===== src/rtl/player_pkg.sv =====
//------------------------------------------------------------------------------
// Module   : player_pkg
// Purpose  : Shared types, constants and 7-segment lookup for pattern_player.
// Revision : 1.0 - initial release
//------------------------------------------------------------------------------
`default_nettype none

package player_pkg;

    typedef enum logic [1:0] {
        MODE_LOOP     = 2'd0,
        MODE_PINGPONG = 2'd1,
        MODE_ONESHOT  = 2'd2,
        MODE_HOLD     = 2'd3
    } mode_e;

    localparam logic [6:0] HEX_BLANK = 7'h7F;

    // Active-low segments, bit order {g,f,e,d,c,b,a}.
    function automatic logic [6:0] seg7_lut(input logic [3:0] nib);
        logic [6:0] seg;
        case (nib)
            4'h0: seg = 7'h40;
            4'h1: seg = 7'h79;
            4'h2: seg = 7'h24;
            4'h3: seg = 7'h30;
            4'h4: seg = 7'h19;
            4'h5: seg = 7'h12;
            4'h6: seg = 7'h02;
            4'h7: seg = 7'h78;
            4'h8: seg = 7'h00;
            4'h9: seg = 7'h10;
            4'hA: seg = 7'h08;
            4'hB: seg = 7'h03;
            4'hC: seg = 7'h46;
            4'hD: seg = 7'h21;
            4'hE: seg = 7'h06;
            default: seg = 7'h0E;
        endcase
        return seg;
    endfunction

endpackage

`default_nettype wire


===== src/rtl/rise_detect.sv =====
//------------------------------------------------------------------------------
// Module   : rise_detect
// Purpose  : One-cycle pulse on each rising edge of a synchronous level.
// Revision : 1.0 - initial release
//------------------------------------------------------------------------------
`default_nettype none

module rise_detect (
    input  logic clk,
    input  logic rst,
    input  logic i_level,
    output logic o_rise
);

    logic r_prev;

    always_ff @(posedge clk) begin
        if (rst) begin
            r_prev <= 1'b0;
        end else begin
            r_prev <= i_level;
        end
    end

    assign o_rise = i_level & ~r_prev;

endmodule

`default_nettype wire


===== src/rtl/pattern_player.sv =====
//------------------------------------------------------------------------------
// Module   : pattern_player
// Purpose  : Tick-driven LED pattern sequencer with LOOP/PINGPONG/ONESHOT/HOLD
//            playback over a latency-ROM. Optional macro PLAYER_HEX_EN enables
//            the 7-segment display of seq_num on hex1/hex0.
// Revision : 1.0 - initial release
//------------------------------------------------------------------------------
`default_nettype none

module pattern_player #(
    parameter int NUM_SEQ  = 64,
    parameter int NUM_STEP = 16,
    parameter int LED_W    = 10,
    parameter int ROM_LAT  = 1,
    localparam int SEQ_W   = (NUM_SEQ  > 1) ? $clog2(NUM_SEQ)  : 1,
    localparam int STEP_W  = (NUM_STEP > 1) ? $clog2(NUM_STEP) : 1
) (
    input  logic                    CLK_50,
    input  logic                    reset,
    input  logic                    tick,
    input  logic                    pb_seq_up,
    input  logic                    pb_seq_dn,
    input  logic [1:0]              mode,
    input  logic                    pause,
    output logic [SEQ_W+STEP_W-1:0] rom_addr,
    input  logic [LED_W-1:0]        rom_data,
    output logic [LED_W-1:0]        led,
    output logic [SEQ_W-1:0]        seq_num,
    output logic [STEP_W-1:0]       step,
    output logic                    done,
    output logic [6:0]              hex1,
    output logic [6:0]              hex0
);

    import player_pkg::*;

    localparam logic [SEQ_W-1:0]  c_seq_last  = SEQ_W'(NUM_SEQ - 1);
    localparam logic [STEP_W-1:0] c_step_last = STEP_W'(NUM_STEP - 1);
    localparam logic [STEP_W-1:0] c_step_pen  = STEP_W'((NUM_STEP > 1) ? NUM_STEP - 2 : 0);

    logic                w_up_rise;
    logic                w_dn_rise;
    mode_e               w_mode;
    logic [SEQ_W-1:0]    w_seq_nxt;
    logic [STEP_W-1:0]   w_step_nxt;
    logic                w_dir_nxt;
    logic                w_done_nxt;
    logic                w_upd;

    logic [SEQ_W-1:0]    r_seq;
    logic [STEP_W-1:0]   r_step;
    logic                r_dir_back;
    logic                r_done;
    mode_e               r_mode_prev;
    logic [ROM_LAT-1:0]  r_upd_pipe;
    logic [LED_W-1:0]    r_led;

    rise_detect u_rise_up (
        .clk     (CLK_50),
        .rst     (reset),
        .i_level (pb_seq_up),
        .o_rise  (w_up_rise)
    );

    rise_detect u_rise_dn (
        .clk     (CLK_50),
        .rst     (reset),
        .i_level (pb_seq_dn),
        .o_rise  (w_dn_rise)
    );

    assign w_mode = mode_e'(mode);

    // Sequence change beats a mode change, which beats a tick; the losers are dropped.
    always_comb begin
        w_seq_nxt  = r_seq;
        w_step_nxt = r_step;
        w_dir_nxt  = r_dir_back;
        w_done_nxt = r_done;
        if (w_up_rise && !w_dn_rise) begin
            w_seq_nxt  = (r_seq == c_seq_last) ? '0 : r_seq + 1'b1;
            w_step_nxt = '0;
            w_dir_nxt  = 1'b0;
            w_done_nxt = 1'b0;
        end else if (!w_up_rise && w_dn_rise) begin
            w_seq_nxt  = (r_seq == '0) ? c_seq_last : r_seq - 1'b1;
            w_step_nxt = '0;
            w_dir_nxt  = 1'b0;
            w_done_nxt = 1'b0;
        end else if (w_mode != r_mode_prev) begin
            w_dir_nxt  = 1'b0;
            w_done_nxt = 1'b0;
        end else if (tick && !pause) begin
            case (w_mode)
                MODE_LOOP: begin
                    w_step_nxt = (r_step == c_step_last) ? '0 : r_step + 1'b1;
                end
                MODE_PINGPONG: begin
                    if (NUM_STEP > 1) begin
                        if (!r_dir_back) begin
                            if (r_step == c_step_last) begin
                                w_dir_nxt  = 1'b1;
                                w_step_nxt = c_step_pen;
                            end else begin
                                w_step_nxt = r_step + 1'b1;
                            end
                        end else begin
                            if (r_step == '0) begin
                                w_dir_nxt  = 1'b0;
                                w_step_nxt = STEP_W'(1);
                            end else begin
                                w_step_nxt = r_step - 1'b1;
                            end
                        end
                    end
                end
                MODE_ONESHOT: begin
                    if (r_step == c_step_last) begin
                        w_done_nxt = 1'b1;
                    end else begin
                        w_step_nxt = r_step + 1'b1;
                    end
                end
                default: begin
                end
            endcase
        end
    end

    assign w_upd = (w_seq_nxt != r_seq) || (w_step_nxt != r_step);

    always_ff @(posedge CLK_50) begin
        if (reset) begin
            r_seq       <= '0;
            r_step      <= '0;
            r_dir_back  <= 1'b0;
            r_done      <= 1'b0;
            r_mode_prev <= w_mode;
            r_upd_pipe  <= '0;
            r_led       <= '0;
        end else begin
            r_seq       <= w_seq_nxt;
            r_step      <= w_step_nxt;
            r_dir_back  <= w_dir_nxt;
            r_done      <= w_done_nxt;
            r_mode_prev <= w_mode;
            r_upd_pipe  <= (r_upd_pipe << 1) | ROM_LAT'(w_upd);
            if (r_upd_pipe[ROM_LAT-1]) begin
                r_led <= rom_data;
            end
        end
    end

    assign rom_addr = {r_seq, r_step};
    assign led      = r_led;
    assign seq_num  = r_seq;
    assign step     = r_step;
    assign done     = r_done;

`ifdef PLAYER_HEX_EN
    logic [7:0] w_seq8;
    logic [6:0] r_hex1;
    logic [6:0] r_hex0;

    assign w_seq8 = 8'(r_seq);

    always_ff @(posedge CLK_50) begin
        if (reset) begin
            r_hex1 <= HEX_BLANK;
            r_hex0 <= HEX_BLANK;
        end else begin
            r_hex1 <= seg7_lut(w_seq8[7:4]);
            r_hex0 <= seg7_lut(w_seq8[3:0]);
        end
    end

    assign hex1 = r_hex1;
    assign hex0 = r_hex0;
`else
    assign hex1 = HEX_BLANK;
    assign hex0 = HEX_BLANK;
`endif

endmodule

`default_nettype wire

===== config.mk =====
export PLATFORM = ihp-sg13g2
export DESIGN_NAME = pattern_player
export DESIGN_NICKNAME = d
export VERILOG_FILES = /design/src/rtl/player_pkg.sv /design/src/rtl/rise_detect.sv /design/src/rtl/pattern_player.sv
export SDC_FILE = /design/constraint.sdc
export NUM_CORES = 1
export LEC_CHECK = 0
export BUFFER_PORTS_ARGS = -buffer_cell sg13g2_buf_1
export CAP_MARGIN = 20
export CORE_ASPECT_RATIO = 1.75
export CORE_MARGIN = 20
export CORE_UTILIZATION = 39
export DETAILED_ROUTE_END_ITERATION = 8
export PLACE_DENSITY = 0.67
export REMOVE_ABC_BUFFERS = 1
export SYNTH_ARGS = -nofsm -noshare
export SYNTH_HDL_FRONTEND = slang
export SYNTH_SLANG_ARGS = --single-unit

===== constraint.sdc =====
create_clock -name CLK_50 -period 0.9 [get_ports CLK_50]
set_input_delay 0.135 -clock CLK_50 [delete_from_list [all_inputs] [get_ports CLK_50]]
set_output_delay 0.135 -clock CLK_50 [all_outputs]
set_load 0.1 [all_outputs]

==> results_dict.tcl, run 1 <==
set metrics [dict create \
    tap_cells 0 \
    p_int_w 0.00218 \
    cts_max_level 2 \
    violations "negative setup slack" \
    core_sq_um 7000 \
    cts_buffers 5 \
    synth_top_area_share_pct 47.0 \
    synth-seq-cells 27 \
    antenna_found_initial 0 \
    num-nets-final 328 \
    path_clk_slew_ns 0.05 \
    cts_hold_buf 0 \
    netlist_top_cells_area "dfrbpq_1 (47%), buf_1 (7.7%), a21oi_1 (4.8%), nand2b_1 (4.2%), nor2_1 (4.1%)" \
    grt_pass1_vias 1480 \
    grtUsageTotal_pct 5.48 \
    ioPinCount 63 \
    setup_violations 6 \
    min_path_type "primary input to register" \
    io_buffer_count 48 \
    cap_violations 0 \
    max_slew.worst_pin.slew_ns 0.219 \
    setup_slack_ns -0.0937 \
    start_util_pct 40.2 \
    switching_share_pct 30.5 \
    dieWidth_um 104 \
    path_class "register to register" \
    diodes 0 \
    clk_path_buf_depth 2 \
    r2r-end "step[2]" \
    r2r_slack_ns -0.09 \
    synthToLayoutAreaGrowth_pct 42.9 \
    synth_ff_type "dfrbpq_1" \
    worst_setup_path_end_kind "register" \
    ys_seq_area_share_pct 47.0 \
    peakVddDrop_mv 9.75 \
    outcome "finished, violations left" \
    overflow 0 \
    min_period_ns 0.994 \
    p_switching_w 0.000955 \
    first_pass_iters 4 \
    finalClockSkew_ns 0.00239 \
    avgRoutedWirePerCell_um 20.7 \
    p_clk_share_pct 14.8 \
    reg2regPathDepth 6 \
    drt_iter0_drc 85 \
    yosysUniqueCellTypes 31 \
    hold_viol_final 0 \
    max_slew_margin_pct 91.3 \
    yosys-mux-area-fraction_pct 1.29 \
    wl_um 6380 \
    post-route-util_pct 57.5 \
    synth_compound_area_share_pct 11.2 \
    gp_congestion 0.532 \
    timing.hold.ws_ns 0.0482 \
    die_area_sq_um 15900 \
    fillCellCount 408 \
    cp_max_fo 3 \
    synthSimpleGateAreaFrac_pct 26.6 \
    cts_tree "built" \
    grt_max_degree 9 \
    drive_gt1_share_pct 22.3 \
    fmax_ghz 1.01 \
    syn_avg_cell_area_sq_um 14.9 \
    drc 0 \
    startpoint "r_mode_prev[0]" \
    slew_viol_final 0 \
    crit_end "step[2]" \
    min_period_over_period_pct 110 \
    rows 29 \
    vias_per_cell 5.07 \
    synth_comb_area_leader "simple AND/OR/NAND/NOR gates" \
    cts.sinks 27 \
    yosys_warnings 1 \
    synth_area_sq_um 2810 \
    p_leak_nw 203 \
    clockRootBuffer "buf_4" \
    dp_hpwl_um 5110 \
    clk_latency_ns 0.19 \
    die_h_um 152 \
    arrival_ns 1.07 \
    p_per_area_nw_per_um2 779 \
    drv_fanout 0 \
    r2r_start "r_mode_prev[0]" \
    rsz0062_at_grt "true" \
    start_kind "register" \
    p_seq_share_pct 56.1 \
    grt_pass1_wl_um 9460 \
    combPwrFrac_pct 29.1 \
    synth_top_area_cell "dfrbpq_1" \
    worstPathRequired_ns 0.97 \
    synth_cells 189 \
    vias 1567 \
    ant_nets 0 \
    synth_xor_area_share_pct 4.64 \
]
==> cells by family after synthesis <==
logic type,after synthesis
compound gates,32
xor+xnor,9
buf+inv,35
flops,27
mux,2
other cells,1
simple gates,83
==> metal layers <==
metal,track usage [%],wire length (um)
Metal2,15.3,3530
Metal3,7.16,2380
Metal5,0,0
Metal4,0.548,476
==> power groups by stage <==
stage               Sequential (W)  Combinational, W  Clock [W]
floorplan                  0.00214          0.000273          0
global placement           0.00178          0.000861          0
detailed placement         0.00178          0.000866          0
CTS                        0.00176          0.000884   0.000483
global route               0.00176          0.000956   0.000521
finish                     0.00176          0.000911   0.000464
==> flip-flops by register name (all words and copies together), names as in the netlist <==
name / cells
led: 10
done: 1
r_mode_prev: 2
u_rise_dn.r_prev: 1
seq_num: 6
r_dir_back: 1
step: 4
r_upd_pipe: 1
u_rise_up.r_prev: 1
==> critical path, stage by stage, from the launching register on <==
cell      delay, ns
dfrbpq_2       0.20
xor2_1         0.14
buf_2          0.11
nor4_2         0.16
o21ai_1        0.07
a21o_1         0.12
a21oi_2        0.07
==> through the flow <==
stage               power [W]  cells  setup TNS, ns  instance area (sq um)  setup WS, ns
CTS                   0.00312    304         -0.135                   3920       -0.0384
finish                0.00313    309         -0.204                   4020       -0.0937
detailed placement    0.00265    293         -0.660                   3760       -0.0942
floorplan             0.00242    198          -7.33                   2870        -0.690
global route          0.00324    309         -0.975                   4020        -0.141
global placement      0.00264    293         -0.468                   3760       -0.0780
==> timing repair <==
action | 4_1_cts | 5_1_grt
pin swaps | 7 | 7
setup buffers | 5 | 6
resized for setup | 9 | 15
endpoints found under the setup margin | 11 | 15
==> how the worst min path moves through the flow <==
stage	from	to	cells after the start
finish	mode[1]	r_mode_prev[1]	1
global route	mode[1]	r_mode_prev[1]	1
CTS	mode[1]	r_mode_prev[1]	1
detailed placement	mode[1]	r_mode_prev[1]	1
global placement	mode[1]	r_mode_prev[1]	1
floorplan	mode[0]	r_mode_prev[0]	0
==> cell usage after synthesis (2+ instances only) <==
| master | n |
|---|---|
| buf_1 | 30 |
| a22oi_1 | 3 |
| nor4_1 | 5 |
| nor3_1 | 8 |
| nand2b_2 | 2 |
| or2_1 | 2 |
| inv_1 | 4 |
| mux2_1 | 2 |
| o21ai_1 | 10 |
| and2_1 | 3 |
| a21oi_1 | 15 |
| nor2b_1 | 5 |
| xor2_1 | 6 |
| nand3_1 | 6 |
| dfrbpq_1 | 27 |
| nor2_1 | 16 |
| xnor2_1 | 3 |
| nand2_1 | 15 |
| and3_1 | 2 |
| nand2b_1 | 13 |
| a21o_1 | 2 |
==> placed cells by master (no fill, tap or decap), types with 2 or more instances in the layout <==
cell type and instances:
nand2_1 14, a21oi_1 14, nor4_2 2, xnor2_1 3, and3_1 2, a21oi_2 2, nand3_1 6, tiehi 41
and2_1 2, nor3_1 4, a21o_1 2, nand2b_1 13, buf_8 2, inv_1 5, nand2b_2 2, nor2b_2 2
nor3_2 5, buf_2 19, or2_1 2, a22oi_1 3, buf_4 28, mux2_1 2, nor4_1 3, o21ai_1 10
xor2_1 6, nor2_1 15, dfrbpq_1 23, dfrbpq_2 4, nor2b_1 4, buf_1 61
==> final cells by class <==
class / count / area (sq um) / share of cell area [%]
clock buffers: 5 / 72.6 / 1.80
clock inverters: 1 / 5.44 / 0.135
inverters: 4 / 21.8 / 0.541
multi-input cells: 126 / 1300 / 32.3
flip-flops and latches: 27 / 1330 / 33.1
tie cells: 41 / 298 / 7.40
repair buffers: 105 / 996 / 24.8
(Power assumes the default switching activity.)
==> run 2: changes to the inputs <==
- CELL_PAD_IN_SITES_DETAIL_PLACEMENT: unset -> 1
- CELL_PAD_IN_SITES_GLOBAL_PLACEMENT: unset -> 2
- CORE_UTILIZATION: 39 -> 28
- PLACE_DENSITY: 0.67 -> unset
- PLACE_DENSITY_LB_ADDON: unset -> 0.1
==> run 2 against run 1 <==
Compared with the run above: the run still ends with negative setup slack unresolved; power grew 1.3%; count of clock-buffer cells in the layout is the same; highest routed layer unchanged; final area is 3.5% higher; routed wire length up 11%; register-to-register slack gained 0.04 ns; largest power group unchanged.
==> results_dict.tcl, run 2 (synthesized netlist as in run 1, its figures left out) <==
set metrics [dict create \
    clockRootBuffer "buf_4" \
    outcome "finished, violations left" \
    min_period_over_period_pct 106 \
    cts_buffers 5 \
    setup_tns_ns -0.315 \
    drc 0 \
    power.total_w 0.00317 \
    max_slew_margin_pct 91.1 \
    violations "negative setup slack" \
    gp_congestion 0.525 \
    final_cell_mix "buf_1 (62), tiehi (41), dfrbpq_1 (24)" \
    ioPinCount 63 \
    clk_path_buf_depth 2 \
    grt_pass1_wl_um 10600 \
    cts_hold_buf 0 \
    cts.sinks 27 \
    worst_setup_path_end_kind "register" \
    tap_cells 0 \
    cp_max_fo 3 \
    finalClockSkew_ns 0.00488 \
    grt_max_degree 9 \
    drt_iter0_drc 71 \
    hold_viol_final 0 \
    fillCellCount 735 \
    arrival_ns 1.02 \
    diodes 0 \
    rows 34 \
    min_period_ns 0.953 \
    core_sq_um 9690 \
    peakVddDrop_mv 6.81 \
    worstPathRequired_ns 0.97 \
    largest_reg_flops 10 \
    avgRoutedWirePerCell_um 22.6 \
    vias 1495 \
    start_kind "register" \
    drv_fanout 0 \
    max_slew.worst_pin.slew_ns 0.223 \
    cts_max_level 2 \
    min_path_type "primary input to register" \
    synthToLayoutAreaGrowth_pct 47.9 \
    seq_area_sq_um 1330 \
    num-nets-final 331 \
    dieWidth_um 116 \
    die_h_um 173 \
    drive_gt1_share_pct 22.4 \
    grt_pass1_vias 1532 \
    dp_hpwl_um 5840 \
    multi_input_area_sq_um 1300 \
    vias_per_cell 4.79 \
    io_buffer_count 48 \
    ant_nets 0 \
    setup_violations 10 \
    start_util_pct 29.1 \
    antenna_found_initial 0 \
    clk_latency_ns 0.20 \
    path_clk_slew_ns 0.05 \
    overflow 0 \
    cap_violations 0 \
    wl_um 7050 \
    r2r_slack_ns -0.05 \
    final_common_cell "buf_1" \
    p_per_area_nw_per_um2 763 \
    slew_viol_final 0 \
    grtUsageTotal_pct 5.00 \
    p_leak_nw 338 \
    cts_tree "built" \
    path_class "register to register" \
    post-route-util_pct 43.0 \
    setup_slack_ns -0.0526 \
    fmax_ghz 1.05 \
    rsz0062_at_grt "true" \
    die_area_sq_um 20000 \
    first_pass_iters 4 \
]
==> run 2: layout make-up <==
class                           instances  share of cell area (%)
Sequential cell                        27                    31.9
Multi-Input combinational cell        126                    31.2
Timing Repair Buffer                  108                    27.4
Tie cell                               41                    7.15
Clock buffer                            5                    1.74
Inverter                                4                   0.523
Clock inverter                          1                   0.131
==> run 2: worst paths after layout <==
path                                        from      end  cells after the start
worst max-delay path            u_rise_dn.r_prev  step[1]                      6
worst max register to register  u_rise_dn.r_prev  step[1]                      6
worst min register to register            led[1]   led[1]                      2
worst min-delay path                 rom_data[0]   led[0]                      3
==> run 2: per-layer routing <==
metal   global-route usage [%]  share of wire (%)  wire length, um  vias to the layer above
Metal1                       -                  -                -                      838
Metal2                    15.2                 64             4500                      638
Metal3                    6.21                 35             2460                       19
Metal4                       0                1.3               94                        0
Metal5                       0                  0                0                        -
==> run 2: repair_timing <==
action / 4_1_cts / 5_1_grt
resized for setup: 16 / 22
setup buffers: 9 / 5
pin swaps: 12 / 7
endpoints found under the setup margin: 17 / 20
gates cloned: 0 / 0
==> run 2: where the power goes <==
group	total (W)	switching, W	internal [W]
logic	0.000941	0.000660	0.000281
registers	0.00176	0.0000433	0.00172
clock network	0.000474	0.000265	0.000209
==> run 2: through the flow <==
stage	instance area, sq um	instances	hold WS (ns)	setup WS [ns]
2_1_floorplan	2870	198	0.167	-0.690
3_3_place_gp	3760	295	0.293	-0.178
3_5_place_dp	3760	295	0.298	-0.178
4_1_cts	4000	309	0.0915	-0.0568
5_1_grt	4160	312	0.0951	-0.159
6_report	4160	312	0.100	-0.0526
==> run 2: critical path, cell delays in order (launching register included) <==
cell and delay [ns]:
dfrbpq_1 0.17, nand2b_2 0.11, xor2_1 0.15, buf_1 0.13, nor2b_2 0.12, nand2_1 0.06
o21ai_1 0.08
==> run 3: changes to the inputs <==
- CTS_CLUSTER_SIZE: unset -> 4
- SETUP_SLACK_MARGIN: unset -> 0.3
==> run 3 against run 2 <==
Compared with the run above: the flow still finishes with violations (negative setup slack); flip-flop and latch count is the same; power up 14%; core utilization increased by 12 points; setup slack worse by 0.027 ns; largest cell class is now non-clock buffers; largest power group unchanged.
==> results_dict.tcl, run 3 (synthesized netlist as in run 1, its figures left out) <==
set metrics [dict create \
    cap_violations 0 \
    rsz0062_at_grt "true" \
    dp.cells 295 \
    max_slew_margin_pct 91.9 \
    core_sq_um 9690 \
    synthToLayoutAreaGrowth_pct 88.7 \
    first_pass_iters 4 \
    arrival_ns 1.05 \
    cts_buffers 5 \
    die_area_sq_um 20000 \
    tap_cells 0 \
    die_h_um 173 \
    min_period_ns 0.979 \
    rows 34 \
    ioPinCount 63 \
    path_class "register to register" \
    fillCellCount 623 \
    cts_tree "built" \
    setup_tns_ns -0.542 \
    start_kind "register" \
    final_cell_mix "buf_1 (71), tiehi (41), buf_16 (29)" \
    slew_viol_final 0 \
    setup_violations 10 \
    p_per_area_nw_per_um2 680 \
    antenna_found_initial 0 \
    max_slew.worst_pin.slew_ns 0.203 \
    clk_latency_ns 0.20 \
    grtUsageTotal_pct 5.54 \
    peakVddDrop_mv 5.97 \
    diodes 0 \
    final_common_cell "buf_1" \
    start_util_pct 29.1 \
    cts_hold_buf 0 \
    drive_gt1_share_pct 30.5 \
    p_leak_nw 308 \
    drc 0 \
    min_period_over_period_pct 109 \
    timing.hold.ws_ns 0.105 \
    violations "negative setup slack" \
    gp_congestion 0.525 \
    largest_reg_flops 10 \
    drt_iter0_drc 77 \
    worstPathRequired_ns 0.97 \
    finalClockSkew_ns 0.00592 \
    clockRootBuffer "buf_4" \
    wl_um 7910 \
    cts.sinks 27 \
    grt_max_degree 9 \
    avgRoutedWirePerCell_um 24.3 \
    cts_max_level 2 \
    clk_path_buf_depth 2 \
    num-nets-final 344 \
    hold_viol_final 0 \
    io_buffer_count 48 \
    worst_setup_path_end_kind "register" \
    vias_per_cell 4.83 \
    overflow 0 \
    fmax_ghz 1.02 \
    grt_pass1_vias 1610 \
    ant_nets 0 \
    min_path_type "primary input to register" \
    cp_max_fo 3 \
    dieWidth_um 116 \
    vias 1571 \
    dp_hpwl_um 5840 \
    setup_slack_ns -0.0795 \
    drv_fanout 0 \
    outcome "finished, violations left" \
    path_clk_slew_ns 0.05 \
    grt_pass1_wl_um 11700 \
    layout.cells.non_filler 325 \
]
## run 3: cell count changes in the layout (fill, tap and decap cells not counted), sizes merged
cell and delta:
buf +13
## run 3: final timing paths
path,start,endpoint,slack [ns],depth (start not counted)
setup reg to reg,r_mode_prev[1],step[1],-0.08,7
setup / recovery,r_mode_prev[1],step[1],-0.08,7
hold reg to reg,led[0],led[0],0.34,2
hold / removal,rom_data[0],led[0],0.11,3
## run 3: final cells by class
class / count / area, sq um / area share (%)
sequential: 27 / 1360 / 25.7
clock buffer: 5 / 72.6 / 1.37
tie: 41 / 298 / 5.60
multi-input combinational: 126 / 1320 / 24.8
clock inverter: 1 / 5.44 / 0.102
inverter: 4 / 21.8 / 0.410
timing repair buffer: 121 / 2230 / 42.0
## run 3: where the power goes
part           switching, W  internal [W]
combinational      0.000704      0.000615
sequential        0.0000817       0.00174
clock              0.000266      0.000209
## run 3: worst max-delay path, cell delays in order, from the launching register on
cell,delay [ns]
dfrbpq_2,0.20
xor2_1,0.12
buf_4,0.11
nor3_2,0.13
buf_1,0.10
buf_1,0.07
nand2_1,0.05
o21ai_1,0.08
## run 3: metal layers
metal   track usage, %  vias to the layer above  wire (um)
Metal3            6.74                       16       2640
Metal1               -                      868          -
Metal4               0                        0         76
Metal5               0                        -          0
Metal2            17.0                      687       5190
## run 3: metrics by stage
stage               util [%]  power, W  area, sq um  setup slack [ns]
CTS                     50.7   0.00353         4910           -0.0642
detailed placement      38.9   0.00265         3760            -0.178
global route            54.8   0.00374         5310            -0.158
global placement        38.9   0.00264         3760            -0.178
finish                  54.8   0.00361         5310           -0.0795
floorplan                  -   0.00242         2870            -0.690
## run 3: what timing repair did
action / in CTS / in global routing
pin swaps: 17 / 17
endpoints found under the hold margin: 0 / 0
setup endpoints to repair: 53 / 54
setup buffers: 16 / 8
resized for setup: 105 / 35
gates cloned: 0 / 0
